`config.mk`:
```
export PLATFORM = ihp-sg13g2
export DESIGN_NAME = safe_cracker_flat
export DESIGN_NICKNAME = d
export VERILOG_FILES = /design/src/rtl/safe_cracker_if.sv /design/src/rtl/safe_cracker.sv /design/src/flat_wrapper.sv
export SDC_FILE = /design/constraint.sdc
export NUM_CORES = 1
export LEC_CHECK = 0
export ABC_AREA = 1
export BUFFER_PORTS_ARGS = -buffer_cell sg13g2_buf_4
export CORE_MARGIN = 24
export CORE_UTILIZATION = 25
export CTS_BUF_LIST = sg13g2_buf_4
export CTS_CLUSTER_SIZE = 7
export DETAILED_ROUTE_END_ITERATION = 8
export SETUP_SLACK_MARGIN = 0.02
export SYNTH_ARGS = -nofsm -noshare
export SYNTH_HDL_FRONTEND = slang
export SYNTH_SLANG_ARGS = --single-unit
```
`constraint.sdc`:
```
create_clock -name clk -period 3.6 [get_ports clk]
set_input_delay 0.72 -clock clk [delete_from_list [all_inputs] [get_ports clk]]
set_output_delay 0.72 -clock clk [all_outputs]
set_load 0.05 [all_outputs]
```
`src/rtl/safe_cracker_if.sv`:
```
// rtl/safe_cracker_if.sv - code-entry link between the cracker (master) and the safe (slave)
interface safe_cracker_if #(
  parameter int W  = 10,
  parameter int HW = 4
);
  logic [W-1:0]  guess;
  logic          enter;
  logic [HW-1:0] hint;
  logic          locked;

  modport master (output guess, output enter, input hint, input locked);
  modport slave  (input guess, input enter, output hint, output locked);
endinterface

```
`src/rtl/safe_cracker.sv`:
```
// rtl/safe_cracker.sv - recovers the safe password bit by bit from Hamming-distance hints
module safe_cracker #(
  parameter int W            = 10,
  parameter int HW           = 4,
  parameter int SETTLE       = 2,
  parameter int ENTER_CYCLES = 4,
  parameter int TIMEOUT      = 16
) (
  input  logic                   clk,
  input  logic                   RESETN,
  input  logic                   start,
  safe_cracker_if.master         safe,
  output logic                   busy,
  output logic                   done,
  output logic                   fail,
  output logic [$clog2(W+2)-1:0] probes
);
  localparam int PW   = $clog2(W + 2);
  localparam int IW   = (W > 1) ? $clog2(W) : 1;
  localparam int HX   = HW + 1;
  localparam int CMAX = (SETTLE > ENTER_CYCLES)
                        ? ((SETTLE > TIMEOUT) ? SETTLE : TIMEOUT)
                        : ((ENTER_CYCLES > TIMEOUT) ? ENTER_CYCLES : TIMEOUT);
  localparam int CW   = $clog2(CMAX + 1);

  localparam logic [CW-1:0] SETTLE_C     = CW'(SETTLE);
  localparam logic [CW-1:0] SETTLE_LAST  = CW'(SETTLE - 1);
  localparam logic [CW-1:0] ENTER_LAST   = CW'(ENTER_CYCLES - 1);
  localparam logic [CW-1:0] TIMEOUT_LAST = CW'(TIMEOUT - 1);
  localparam logic [HX-1:0] W_X          = HX'(W);
  localparam logic [IW-1:0] IDX_LAST     = IW'(W - 1);

  typedef enum logic [3:0] {
    S_IDLE, S_BASE, S_FLIP, S_WAIT, S_EVAL, S_SUBMIT, S_CHECK, S_DONE, S_FAIL
  } state_t;

  state_t        state;
  logic [W-1:0]  guess_q;
  logic          enter_q;
  logic [IW-1:0] idx;
  logic [HW-1:0] best;
  logic [CW-1:0] cnt;

  logic [HX-1:0] h_x, best_m1, best_p1;
  logic          hint_bad, keep, revert;
  logic [HW-1:0] best_after;
  logic [PW-1:0] probes_inc;

  assign safe.guess = guess_q;
  assign safe.enter = enter_q;

  // Hint arithmetic is done one bit wider so best+1 cannot wrap at the top of the range.
  assign h_x        = {1'b0, safe.hint};
  assign best_m1    = {1'b0, best} - HX'(1);
  assign best_p1    = {1'b0, best} + HX'(1);
  assign hint_bad   = (h_x > W_X);
  assign keep       = (h_x == best_m1);
  assign revert     = (h_x == best_p1);
  assign best_after = keep ? safe.hint : best;
  assign probes_inc = (probes == '1) ? probes : probes + PW'(1);

  always_ff @(posedge clk or negedge RESETN) begin
    if (!RESETN) begin
      state   <= S_IDLE;
      guess_q <= '0;
      enter_q <= 1'b0;
      busy    <= 1'b0;
      done    <= 1'b0;
      fail    <= 1'b0;
      probes  <= '0;
      idx     <= '0;
      best    <= '0;
      cnt     <= '0;
    end else begin
      case (state)
        S_IDLE, S_DONE, S_FAIL: begin
          if (start) begin
            guess_q <= '0;
            done    <= 1'b0;
            fail    <= 1'b0;
            probes  <= '0;
            idx     <= '0;
            cnt     <= '0;
            busy    <= 1'b1;
            state   <= S_BASE;
          end
        end
        S_BASE: begin
          if (cnt != SETTLE_C) begin
            cnt <= cnt + CW'(1);
          end else begin
            probes <= probes_inc;
            best   <= safe.hint;
            cnt    <= '0;
            if (hint_bad) begin
              fail  <= 1'b1;
              busy  <= 1'b0;
              state <= S_FAIL;
            end else if (safe.hint == '0) begin
              enter_q <= 1'b1;
              state   <= S_SUBMIT;
            end else begin
              state <= S_FLIP;
            end
          end
        end
        S_FLIP: begin
          guess_q[idx] <= ~guess_q[idx];
          cnt          <= '0;
          state        <= (SETTLE == 0) ? S_EVAL : S_WAIT;
        end
        S_WAIT: begin
          if (cnt == SETTLE_LAST) begin
            cnt   <= '0;
            state <= S_EVAL;
          end else begin
            cnt <= cnt + CW'(1);
          end
        end
        S_EVAL: begin
          probes <= probes_inc;
          // A single flipped bit can only move the distance by exactly one.
          if (hint_bad || !(keep || revert)) begin
            fail  <= 1'b1;
            busy  <= 1'b0;
            state <= S_FAIL;
          end else begin
            if (revert) guess_q[idx] <= ~guess_q[idx];
            best <= best_after;
            if (best_after == '0) begin
              enter_q <= 1'b1;
              cnt     <= '0;
              state   <= S_SUBMIT;
            end else if (idx == IDX_LAST) begin
              fail  <= 1'b1;
              busy  <= 1'b0;
              state <= S_FAIL;
            end else begin
              idx   <= idx + IW'(1);
              state <= S_FLIP;
            end
          end
        end
        S_SUBMIT: begin
          if (cnt == ENTER_LAST) begin
            enter_q <= 1'b0;
            cnt     <= '0;
            state   <= S_CHECK;
          end else begin
            cnt <= cnt + CW'(1);
          end
        end
        S_CHECK: begin
          if (!safe.locked) begin
            done  <= 1'b1;
            busy  <= 1'b0;
            state <= S_DONE;
          end else if (cnt == TIMEOUT_LAST) begin
            fail  <= 1'b1;
            busy  <= 1'b0;
            state <= S_FAIL;
          end else begin
            cnt <= cnt + CW'(1);
          end
        end
        default: state <= S_IDLE;
      endcase
    end
  end
endmodule

```
`src/flat_wrapper.sv`:
```
// flat-port wrapper written by rule: the top's interface ports become plain ports
module safe_cracker_flat 
#(
  parameter int W            = 10,
  parameter int HW           = 4,
  parameter int SETTLE       = 2,
  parameter int ENTER_CYCLES = 4,
  parameter int TIMEOUT      = 16
)
  (clk, RESETN, start, busy, done, fail, probes, safe_guess, safe_enter, safe_hint, safe_locked);
  safe_cracker_if #(.W(W), .HW(HW)) safe_i ();
  input  logic clk;
  input  logic RESETN;
  input  logic start;
  output logic busy;
  output logic done;
  output logic fail;
  output logic [$clog2(W+2)-1:0] probes;
  output wire logic [$bits(safe_i.guess)-1:0] safe_guess;
  output wire logic [$bits(safe_i.enter)-1:0] safe_enter;
  input wire logic [$bits(safe_i.hint)-1:0] safe_hint;
  input wire logic [$bits(safe_i.locked)-1:0] safe_locked;
  assign safe_guess = safe_i.guess;
  assign safe_enter = safe_i.enter;
  assign safe_i.hint = safe_hint;
  assign safe_i.locked = safe_locked;
  safe_cracker #(.W(W), .HW(HW), .SETTLE(SETTLE), .ENTER_CYCLES(ENTER_CYCLES), .TIMEOUT(TIMEOUT)) u_core (.clk(clk), .RESETN(RESETN), .start(start), .safe(safe_i), .busy(busy), .done(done), .fail(fail), .probes(probes));
endmodule
```
# Yosys cells after proc, flatten, opt, wreduce, memory -nomap -nowiden
# Index checks and enable logic that the tools add are counted.
op_classes:
  bitwise: 1
  reduce_logical: 26
  n_eq_ne: 35
  addsub: 5
  muxes: 69
  n_lt_le_gt_ge: 3
ops:
  columns: ["cell", "count"]
  rows:
  - ["4-bit two-way mux", 19]
  - ["5-bit two-way mux", 8]
  - ["5-bit one-hot mux with 7 select lines", 1]
  - ["10-bit two-way mux", 3]
  - ["10-bit one-hot mux with 3 select lines", 1]
  - ["4-bit one-hot mux with 7 select lines", 1]
  - ["1-bit two-way mux", 25]
  - ["2-bit inequality test, second input constant", 9]
  - ["4-bit by 3-bit == test with 1-bit output, second input constant", 4]
  - ["4-bit one-hot mux with 2 select lines", 2]
  - ["2-bit by 1-bit inequality test with 1-bit output, second input constant", 7]
  - ["7-bit AND reduction", 2]
  - ["4-bit == test, second input constant", 3]
  - ["4-bit logical NOT", 3]
  - ["4-bit one-hot mux with 3 select lines", 1]
  - ["10-bit bitwise mux", 1]
  - ["4-bit by 5-bit == test with 1-bit output", 2]
  - ["5-bit AND reduction", 2]
  - ["3-bit AND reduction", 3]
  - ["3-bit nonzero test", 3]
  - ["4-bit by 1-bit adder with 4-bit output, second input constant", 2]
  - ["4-bit by 2-bit == test with 1-bit output, second input constant", 2]
  - ["1-bit one-hot mux with 4 select lines", 2]
  - ["8-bit AND reduction", 1]
  - ["other kinds (28)", 32]
word_totals:
  regBits: 35
  output_inout_bits: 18
  elab_cells: 149

# Depth between registers and ports, before layout
# Gate-level depths: netlist of the first run.
depth:
  depth_word: 8
  mapped_depth: 17
  mapped_depth_nobuf: 16

# Worst setup path after synthesis of the first run
# Ideal clock, no wire load.
synth_timing:
  path_type: "input to register"
  startpoint: "in safe_hint[3]"
  endpoint: "reg u_core.idx[1]"
  setup_time_ns: 0.128
  setup_slack_ns: 1.880
  path_stages: 12
  path_buffers: 0
  arrival_time_ns: 1.592
  cell_sequence: "inv_1 -> nor3_1 -> nor2b_1 -> nand2_1 -> nor2_1 -> nand2_1 -> nor2b_1 -> nor3_1 -> nand2_1 -> inv_1 -> nand2b_1 -> o21ai_1"
synth_between:
  elab_chain_len: 6
synth_lines:
  columns: ["item", "line", "rtl"]
  rows:
  - ["from (decl)", "flat_wrapper.sv:21", "input wire logic [$bits(safe_i.hint)-1:0] safe_hint;"]
  - ["branches (longest 5 deep; another with 4-bit by 5-bit == test with 1-bit output)", null, null]
  - ["5-bit AND reduction (no line) *", null, null]
  - ["to (signal assigned)", "safe_cracker.sv:139", "idx <= idx + IW'(1);"]
  - ["to (decl)", "safe_cracker.sv:40", "logic [IW-1:0] idx;"]
# Every way passes the cells marked *.
# A chain may end at the register's enable or synchronous reset.

# Worst setup path in the final report of the first run
layout_timing:
  startpoint: "in safe_hint[3]"
  endpoint: "reg u_core.guess_q[7] (netlist: u_core.safe.guess[7])"
layout_between:
  elab_chain_len: 6
layout_lines:
  columns: ["item", "line", "rtl"]
  rows:
  - ["branches (longest 5 deep; another with 4-bit > comparator)", null, null]
  - ["4-bit AND reduction (no line) *", null, null]
  - ["to (signal, indexed assignment)", "safe_cracker.sv:108", "guess_q[idx] <= ~guess_q[idx];"]
  - ["to (signal, indexed assignment)", "safe_cracker.sv:128", "if (revert) guess_q[idx] <= ~guess_q[idx];"]
  - ["to (decl)", "safe_cracker.sv:38", "logic [W-1:0] guess_q;"]
# Marks and branches as above.

==> run_results.csv, run 1 <==
group,metric,value,unit
detailed_routing,vias,2439,
critical_path,endpoint_kind,"register",
sta,fin_skew,0.00830,ns
power_and_ir_drop,pwr-share-seq,42.6,%
sta,fin_ws,1.52,ns
die,io_pins,26,
sta,setup_tns,0,ns
die,tap-cell-count,0,
critical_path,cp_max_fo,6,
clock_network,cts_setup_buffers,0,
global_route,grt_pass1_vias,2434,
die,die_x,182,um
global_route,antenna_found_initial,0,
critical_path,crit_type,"primary input to register",
finish,area_growth,11.3,%
sta,rsz0062_at_grt,"false",
clock_network,cts.sinks,35,
die,die_y,182,um
clock_network,ctsHtreeMaxLevel,3,
clock_network,cts_tree,"built",
power_and_ir_drop,p_leak,771,nW
clock_network,root_buffer,"buf_4",
place,place_ws,1.29,ns
sta,relSlewSlack,82.7,%
flow_run,max-cap-violations,0,
power_and_ir_drop,powerDensity,354,nW/um2
detailed_routing,routed_wl,9.06,mm
clock_network,cts.reportedPaths.clkPinSlew,0.04,ns
sta,drv_slew,0,
clock_network,cts_max_path_buffers,2,
finish,num-fill-cells,1210,
global_route,grt_pass1_wl,14.7,mm
synthesis,synth.cell_area,4470,um2
finish,postLayoutCellArea,4980,um2
finish,diodes,0,
place,postPlaceCellArea,4820,um2
critical_path,crit_start,"safe_hint[3]",
sta,layout_min_cycle_time,2.08,ns
power_and_ir_drop,p_sw,0.000706,W
worst_hold_path,min_from,"u_core.safe.enter",
sta,setup_viol,0,
critical_path,worst_ep_arrival_time,2.17,ns
synthesis,synth-seq-area-share,38.4,%
worst_hold_path,hold_path.class,"register to register",
power_and_ir_drop,power.internal,0.00105,W
synthesis,syn_avg_cell_area,12.2,um2
detailed_routing,post_drt_wl_per_cell,22.0,um
detailed_routing,ant_nets,0,
critical_path,start_kind,"primary input",
synthesis,synth-seq-cells,35,
sta,timing.final.crit_share,57.8,%
global_route,grtUsageTotal,3.84,%
sta,whs,0.296,ns
critical_path,cp.required,3.69,ns
clock_network,ctsResizeCount,0,
power_and_ir_drop,power.clock.fraction,11.2,%
critical_path,r2r-start,"u_core.state[2]",
sta,worstMarginPinSlew,0.435,ns
power_and_ir_drop,ir_drop,5.67,mV
power_and_ir_drop,p_sw_share,40.1,%
place,dp_hpwl,7.28,mm
die,dieArea,33000,um2
synthesis,yosys_warnings,1,
detailed_routing,firstDrtPassIters,4,
place,portBuffers,25,
die,core-area,17100,um2
clock_network,postCtsHoldBufs,0,
finish,nets,416,
clock_network,clock_latency,0.23,ns
synthesis,synth_nets,374,
global_route,grt_start_max_net_pins,9,
power_and_ir_drop,pwr-share-comb,46.2,%
sta,drv_fanout,0,
die,start_util,26.1,%
global_route,overflow,0,
die,rows,34,
place,place.gp.congestion,0.471,
synthesis,netlist-cell-type-count,31,
sta,fmax,0.480,GHz
finish,drive_gt1_share,15.3,%
status,status,"finished clean",
sta,hold_viol,0,
detailed_routing,route.detailed.drc,0,
synthesis,synthCells,366,
detailed_routing,drt-vias-per-instance,5.93,
clock_network,numCtsBuffers,9,
detailed_routing,drt_iter0_drc,141,
power groups by stage:
stage               clock network, W  registers [W]  logic [W]
floorplan                          0       0.000792   0.000588
finish                      0.000197       0.000750   0.000814
global placement                   0       0.000754   0.000799
global route                0.000221       0.000762   0.000915
CTS                         0.000204       0.000752   0.000811
detailed placement                 0       0.000757   0.000808
per-stage QoR:
step                      std cells  util, %  power [W]
after global placement          397     28.1    0.00155
after detailed placement        397     28.1    0.00157
after CTS                       411     29.0    0.00177
final                           411     29.0    0.00176
after global routing            411     29.0    0.00190
after floorplan                 366        -    0.00138
cell families after synthesis:
| kind of cell | share of synthesized area, % |
|---|---|
| AND/OR/NAND/NOR | 38.5 |
| XOR/XNOR | 0.974 |
| flip-flops | 38.4 |
| AO/OA/AOI/OAI | 13.3 |
| buffers and inverters | 8.89 |
cell type report:
type	count	area [um2]	area share, %
clock buffer	9	131	2.63
timing repair buffer	36	443	8.90
clock inverter	5	27.2	0.547
multi-input combinational	272	2360	47.4
inverter	54	303	6.09
sequential	35	1710	34.5
synthesized netlist by cell type:
cell / instances / area, um2
or2_1: 1 / 9.07
or3_1: 1 / 12.7
dfrbpq_1: 35 / 1710
nor2b_1: 6 / 54.4
a21o_1: 2 / 25.4
buf_8: 1 / 23.6
xnor2_1: 2 / 29.0
nand3b_1: 1 / 12.7
a22oi_1: 2 / 21.7
xor2_1: 1 / 14.5
buf_1: 1 / 7.26
nor4_1: 4 / 43.5
nor2_1: 45 / 327
o21ai_1: 44 / 399
nand4_1: 1 / 10.9
nand2b_1: 5 / 45.4
a21oi_1: 13 / 118
nor4_2: 1 / 21.8
inv_4: 1 / 10.9
nand3_1: 16 / 145
buf_2: 2 / 18.1
nor3_1: 16 / 145
nand2_1: 83 / 602
inv_2: 2 / 14.5
nand2_2: 18 / 196
nor3_2: 1 / 16.3
and3_1: 1 / 12.7
nor2_2: 6 / 65.3
inv_1: 51 / 278
a221oi_1: 2 / 29.0
buf_16: 1 / 45.4
critical path, cell delays in order:
cell     delay [ns]
buf_4          0.06
inv_1          0.10
nor3_1         0.13
nor2b_1        0.07
nand2_1        0.06
nor2_1         0.06
nand2_1        0.09
a22oi_1        0.21
nand4_1        0.37
buf_1          0.19
o21ai_1        0.11
worst paths after layout:
kind	end	slack [ns]	cells past startpoint
worst min register to register	u_core.safe.enter	0.30	2
worst max-delay path	u_core.safe.guess[7]	1.52	11
worst min-delay path	u_core.safe.enter	0.30	2
worst max register to register	u_core.safe.guess[7]	1.69	11
min in group asynchronous	u_core.probes[0]	0.69	1
max in group asynchronous	u_core.state[3]	2.41	3
registers in the layout (all words and copies together), names as in the netlist:
signal             count
u_core.safe.guess     10
u_core.cnt             5
u_core.best            4
u_core.idx             4
u_core.probes          4
u_core.state           4
u_core.busy            1
u_core.done            1
u_core.fail            1
u_core.safe.enter      1
cell usage in the layout (no fill, tap or decap):
cell type  count
nand2_1       83
inv_1         56
nor2_1        45
o21ai_1       44
dfrbpq_1      35
buf_4         34
nand2_2       18
nand3_1       16
nor3_1        16
a21oi_1       13
buf_1         11
nor2_2         6
nor2b_1        6
nand2b_1       5
nor4_1         4
inv_2          2
xnor2_1        2
a22oi_1        2
a221oi_1       2
a21o_1         2
xor2_1         1
inv_4          1
nand4_1        1
nor3_2         1
or2_1          1
nor4_2         1
nand3b_1       1
or3_1          1
and3_1         1
layer usage:
metal	track usage, %	wire length [um]	vias to the layer above
Metal1	-	-	1292
Metal2	9.33	4780	1106
Metal3	6.28	4110	41
Metal4	0.0806	159	0
Metal5	0	0	-
Note: power is estimated with default switching activity, not from simulation.
==> run 2: changes to the inputs <==
Clock period 3.6 ns to 2.1 ns, I/O delays scaled along.
==> run_results.csv, run 2 (synthesized netlist as in run 1, its figures left out) <==
group,metric,value,unit
status,status,"finished clean",
power_and_ir_drop,power.internal,0.00181,W
finish,num-fill-cells,1199,
detailed_routing,metal3_length,3.95,mm
clock_network,cts_max_path_buffers,2,
clock_network,cts_tree,"built",
detailed_routing,routed_wl,8.85,mm
power_and_ir_drop,power.clock.fraction,11.0,%
sta,fin_skew,0.00576,ns
finish,multi_input_area,2360,um2
critical_path,endpoint_kind,"register",
place,dp_hpwl,7.26,mm
sta,relSlewSlack,82.2,%
die,die_x,182,um
power_and_ir_drop,pwr-share-comb,46.4,%
place,place.gp.congestion,0.476,
power_and_ir_drop,p_total,0.00301,W
sta,setup_tns,0,ns
power_and_ir_drop,p_sw,0.00120,W
finish,nets,419,
finish,mostFrequentLayoutCell,"nand2_1",
finish,area_growth,11.8,%
power_and_ir_drop,pwr-share-seq,42.6,%
detailed_routing,top_layer,"Metal4",
detailed_routing,firstDrtPassIters,4,
die,io_pins,26,
finish,postLayoutCellArea,5000,um2
clock_network,numCtsBuffers,9,
sta,timing.final.crit_share,79.0,%
clock_network,cts.sinks,35,
flow_run,max-cap-violations,0,
power_and_ir_drop,ir_drop,9.64,mV
die,dieArea,33000,um2
clock_network,cts.reportedPaths.clkPinSlew,0.04,ns
global_route,grt_start_max_net_pins,9,
critical_path,cp.required,2.20,ns
sta,setup_viol,0,
sta,layout_min_cycle_time,1.66,ns
detailed_routing,ant_nets,0,
sta,hold_viol,0,
clock_network,postCtsHoldBufs,0,
global_route,grtUsageTotal,3.79,%
sta,rsz0062_at_grt,"false",
finish,layout.area.seq,1710,um2
clock_network,ctsHtreeMaxLevel,3,
power_and_ir_drop,p_leak,773,nW
sta,drv_slew,0,
finish,diodes,0,
detailed_routing,drt_iter0_drc,112,
clock_network,root_buffer,"buf_4",
detailed_routing,vias,2423,
critical_path,cp_max_fo,8,
clock_network,ctsResizeCount,0,
place,postPlaceCellArea,4840,um2
detailed_routing,wl_metal2,4.63,mm
critical_path,r2r-start,"u_core.best[0]",
die,start_util,26.1,%
die,core-area,17100,um2
sta,drv_fanout,0,
detailed_routing,metal4_length,263,um
die,rows,34,
detailed_routing,drt-vias-per-instance,5.85,
detailed_routing,route.detailed.drc,0,
finish,fin_util,29.1,%
clock_network,cts_setup_buffers,0,
finish,drive_gt1_share,15.2,%
die,tap-cell-count,0,
sta,worstMarginPinSlew,0.446,ns
worst_hold_path,hold_path.class,"register to register",
critical_path,crit_type,"register to register",
place,portBuffers,25,
clock_network,clock_latency,0.23,ns
global_route,overflow,0,
critical_path,crit_start,"u_core.best[0]",
die,die_y,182,um
global_route,grt_pass1_wl,14.6,mm
sta,fmax,0.603,GHz
power_and_ir_drop,powerDensity,603,nW/um2
detailed_routing,post_drt_wl_per_cell,21.4,um
finish,largest_reg_flops,10,
power_and_ir_drop,p_sw_share,39.8,%
worst_hold_path,min_from,"u_core.safe.enter",
critical_path,worst_ep_arrival_time,1.76,ns
global_route,antenna_found_initial,0,
finish,final_cell_mix,"83 x nand2_1, 56 x inv_1, 45 x nor2_1",
critical_path,start_kind,"register",
global_route,grt_pass1_vias,2451,
==> run 2: routing by layer <==
layer   global-route usage (%)  vias up
Metal4                       0        0
Metal3                    6.13       53
Metal2                    9.38     1072
Metal1                       -     1298
Metal5                       0        -
==> run 2: power groups by stage <==
stage | clock network, W | registers [W] | logic [W]
3_5_place_dp | 0 | 0.00130 | 0.00139
5_1_grt | 0.000371 | 0.00131 | 0.00157
4_1_cts | 0.000342 | 0.00129 | 0.00140
2_1_floorplan | 0 | 0.00136 | 0.00101
3_3_place_gp | 0 | 0.00130 | 0.00137
6_report | 0.000330 | 0.00128 | 0.00140
==> run 2: path summary, 6_finish.rpt <==
kind	endpoint	slack (ns)	depth (start not counted)
hold / removal	u_core.safe.enter	0.29	2
min in group asynchronous	u_core.probes[0]	0.39	1
setup reg to reg	u_core.cnt[0]	0.44	14
hold reg to reg	u_core.safe.enter	0.29	2
setup / recovery	u_core.cnt[0]	0.44	14
max in group asynchronous	u_core.safe.guess[8]	1.25	3
==> run 2: critical path, cell delays in order, from the launching register on <==
cell	delay, ns
dfrbpq_1	0.31
xor2_1	0.19
nand2_1	0.09
nor2_2	0.07
nand2_1	0.10
nor2_1	0.13
nand2_1	0.09
nand2_2	0.05
nor2_2	0.04
nand2_2	0.05
nand2_2	0.07
nand2_2	0.06
buf_1	0.15
nand2_1	0.08
o21ai_1	0.05
==> run 2: layout make-up <==
class	instances	area share, %
multi-input cells	272	47.2
flip-flops and latches	35	34.3
repair buffers	39	9.30
inverters	54	6.06
clock buffers	9	2.61
clock inverters	5	0.545
==> run 2: through the flow <==
stage / worst slack, ns / hold WS (ns) / std cells
6_report: 0.442 / 0.294 / 414
5_1_grt: 0.264 / 0.323 / 414
4_1_cts: 0.450 / 0.299 / 414
3_5_place_dp: 0.250 / 0.286 / 400
3_3_place_gp: 0.310 / 0.288 / 400
2_1_floorplan: 0.680 / 0.278 / 366
==> run 3: changes to the inputs <==
Clock period 2.1 ns to 1.7 ns, I/O delays scaled along.
==> run_results.csv, run 3 (synthesized netlist as in run 1, its figures left out) <==
group,metric,value,unit
status,status,"finished clean",
sta,layout_min_cycle_time,1.55,ns
detailed_routing,metal3_length,4.03,mm
clock_network,root_buffer,"buf_4",
critical_path,start_kind,"register",
die,rows,34,
detailed_routing,wl_metal2,4.79,mm
critical_path,endpoint_kind,"register",
sta,hold_viol,0,
critical_path,cp.required,1.80,ns
power_and_ir_drop,p_leak,765,nW
finish,area_growth,14.3,%
sta,drv_slew,0,
die,dieArea,33000,um2
die,core-area,17100,um2
clock_network,cts.sinks,35,
place,place_ws,0.0493,ns
detailed_routing,drt_iter0_drc,145,
finish,final_cell_mix,"82 x nand2_1, 55 x inv_1, 44 x o21ai_1",
detailed_routing,drt-vias-per-instance,5.88,
sta,fmax,0.646,GHz
clock_network,cts.reportedPaths.clkPinSlew,0.04,ns
critical_path,max_stage_delay,0.22,ns
place,portBuffers,25,
finish,nets,430,
finish,drive_gt1_share,17.2,%
detailed_routing,routed_wl,9.09,mm
clock_network,cts_tree,"built",
detailed_routing,metal4_length,253,um
detailed_routing,top_layer,"Metal5",
critical_path,worst_ep_arrival_time,1.64,ns
power_and_ir_drop,p_sw,0.00154,W
finish,largest_reg_flops,10,
sta,setup_viol,0,
sta,timing.final.crit_share,91.0,%
detailed_routing,ant_nets,0,
finish,num-fill-cells,1212,
die,start_util,26.1,%
clock_network,clock_latency,0.23,ns
die,die_x,182,um
finish,diodes,0,
clock_network,ctsHtreeMaxLevel,3,
worst_hold_path,hold_path.class,"register to register",
detailed_routing,route.detailed.drc,0,
sta,rsz0062_at_grt,"true",
power_and_ir_drop,power.internal,0.00230,W
global_route,antenna_found_initial,0,
power_and_ir_drop,powerDensity,751,nW/um2
global_route,grt_pass1_vias,2545,
detailed_routing,post_drt_wl_per_cell,21.4,um
die,die_y,182,um
clock_network,numCtsBuffers,9,
sta,setup_tns,0,ns
flow_run,max-cap-violations,0,
sta,worstMarginPinSlew,0.450,ns
global_route,overflow,0,
global_route,grtUsageTotal,3.83,%
power_and_ir_drop,pwr-share-seq,41.6,%
critical_path,crit_path_top_delay_cell,"dfrbpq_2",
power_and_ir_drop,ir_drop,6.91,mV
global_route,grt_start_max_net_pins,9,
finish,stdcell_count,425,
global_route,grt_pass1_wl,14.9,mm
critical_path,path_cells,"inv_1 -> nand2_2 -> nand2_2 -> nand3_1 -> nand2_2 -> nand3_1 -> buf_4 -> nand2_1 -> nand2_2 -> nor2_2 -> nand2_2 -> nand2_2 -> nand2_2 -> buf_1 -> o21ai_1",
critical_path,path_common_cell,"nand2_2",
power_and_ir_drop,pwr-share-comb,47.4,%
detailed_routing,firstDrtPassIters,4,
critical_path,crit_family,"simple AND/OR/NAND/NOR gates",
critical_path,crit_type,"register to register",
power_and_ir_drop,power.clock.fraction,11.0,%
finish,mostFrequentLayoutCell,"nand2_1",
place,place_inst,407,
detailed_routing,vias,2498,
power_and_ir_drop,p_sw_share,40.1,%
clock_network,cts_max_path_buffers,2,
die,tap-cell-count,0,
sta,fin_ws,0.153,ns
die,io_pins,26,
sta,fin_skew,0.00763,ns
place,dp_hpwl,7.36,mm
critical_path,cp_num_buf_inv,3,
place,place.gp.congestion,0.491,
critical_path,cp_max_fo,6,
sta,drv_fanout,0,
sta,relSlewSlack,82.1,%
==> run 3: cell types whose count changed in the layout (fill, tap and decap cells not counted), sizes merged <==
cell  delta
buf     +11
==> run 3: area by class of cell <==
cell class / count / area, um2 / share of cell area [%]
Clock buffer: 9 / 131 / 2.56
Clock inverter: 5 / 27.2 / 0.533
Inverter: 54 / 305 / 5.97
Multi-Input combinational cell: 272 / 2370 / 46.4
Sequential cell: 35 / 1720 / 33.7
Timing Repair Buffer: 50 / 555 / 10.9
==> run 3: path summary, 6_finish.rpt <==
check / end / from / slack, ns / cells after the start
max: u_core.cnt[1] / u_core.best[1] / 0.15 / 15
min: u_core.fail / u_core.fail / 0.29 / 2
max reg2reg: u_core.cnt[1] / u_core.best[1] / 0.15 / 15
min reg2reg: u_core.fail / u_core.fail / 0.29 / 2
max in group asynchronous: u_core.cnt[1] / RESETN / 0.92 / 3
min in group asynchronous: u_core.probes[1] / RESETN / 0.30 / 1
==> run 3: repair_timing <==
action                     4_1_cts  5_1_grt
setup buffers                    0        4
hold buffers                     0        0
setup endpoints to repair        0       29
resized for setup                0        7
hold endpoints to repair         0        0
==> run 3: worst reg2reg max path, stage by stage, from the launching register on <==
cell and delay (ns):
dfrbpq_2 0.22, inv_1 0.07, nand2_2 0.08, nand2_2 0.04, nand3_1 0.14, nand2_2 0.07, nand3_1 0.08, buf_4 0.10
nand2_1 0.04, nand2_2 0.07, nor2_2 0.09, nand2_2 0.09, nand2_2 0.06, nand2_2 0.05, buf_1 0.11, o21ai_1 0.10
==> run 3: power groups by stage <==
stage	logic (W)	registers, W	clock network, W
floorplan	0.00124	0.00168	0
detailed placement	0.00176	0.00160	0
finish	0.00182	0.00159	0.000421
global route	0.00204	0.00162	0.000469
global placement	0.00175	0.00160	0
CTS	0.00178	0.00159	0.000437
==> run 3: per-layer routing <==
metal | vias up | GRT usage (%)
Metal1 | 1313 | -
Metal2 | 1123 | 9.37
Metal3 | 60 | 6.25
Metal4 | 2 | 0.0403
Metal5 | - | 0
==> run 3: through the flow <==
stage                     hold WS (ns)  util, %  power (W)  instance area [um2]
after floorplan                  0.278        -    0.00292                 4470
after global placement           0.284     28.5    0.00335                 4890
after detailed placement         0.286     28.5    0.00336                 4890
after CTS                        0.298     29.5    0.00380                 5050
after global routing             0.286     29.8    0.00412                 5110
final                            0.292     29.8    0.00383                 5110
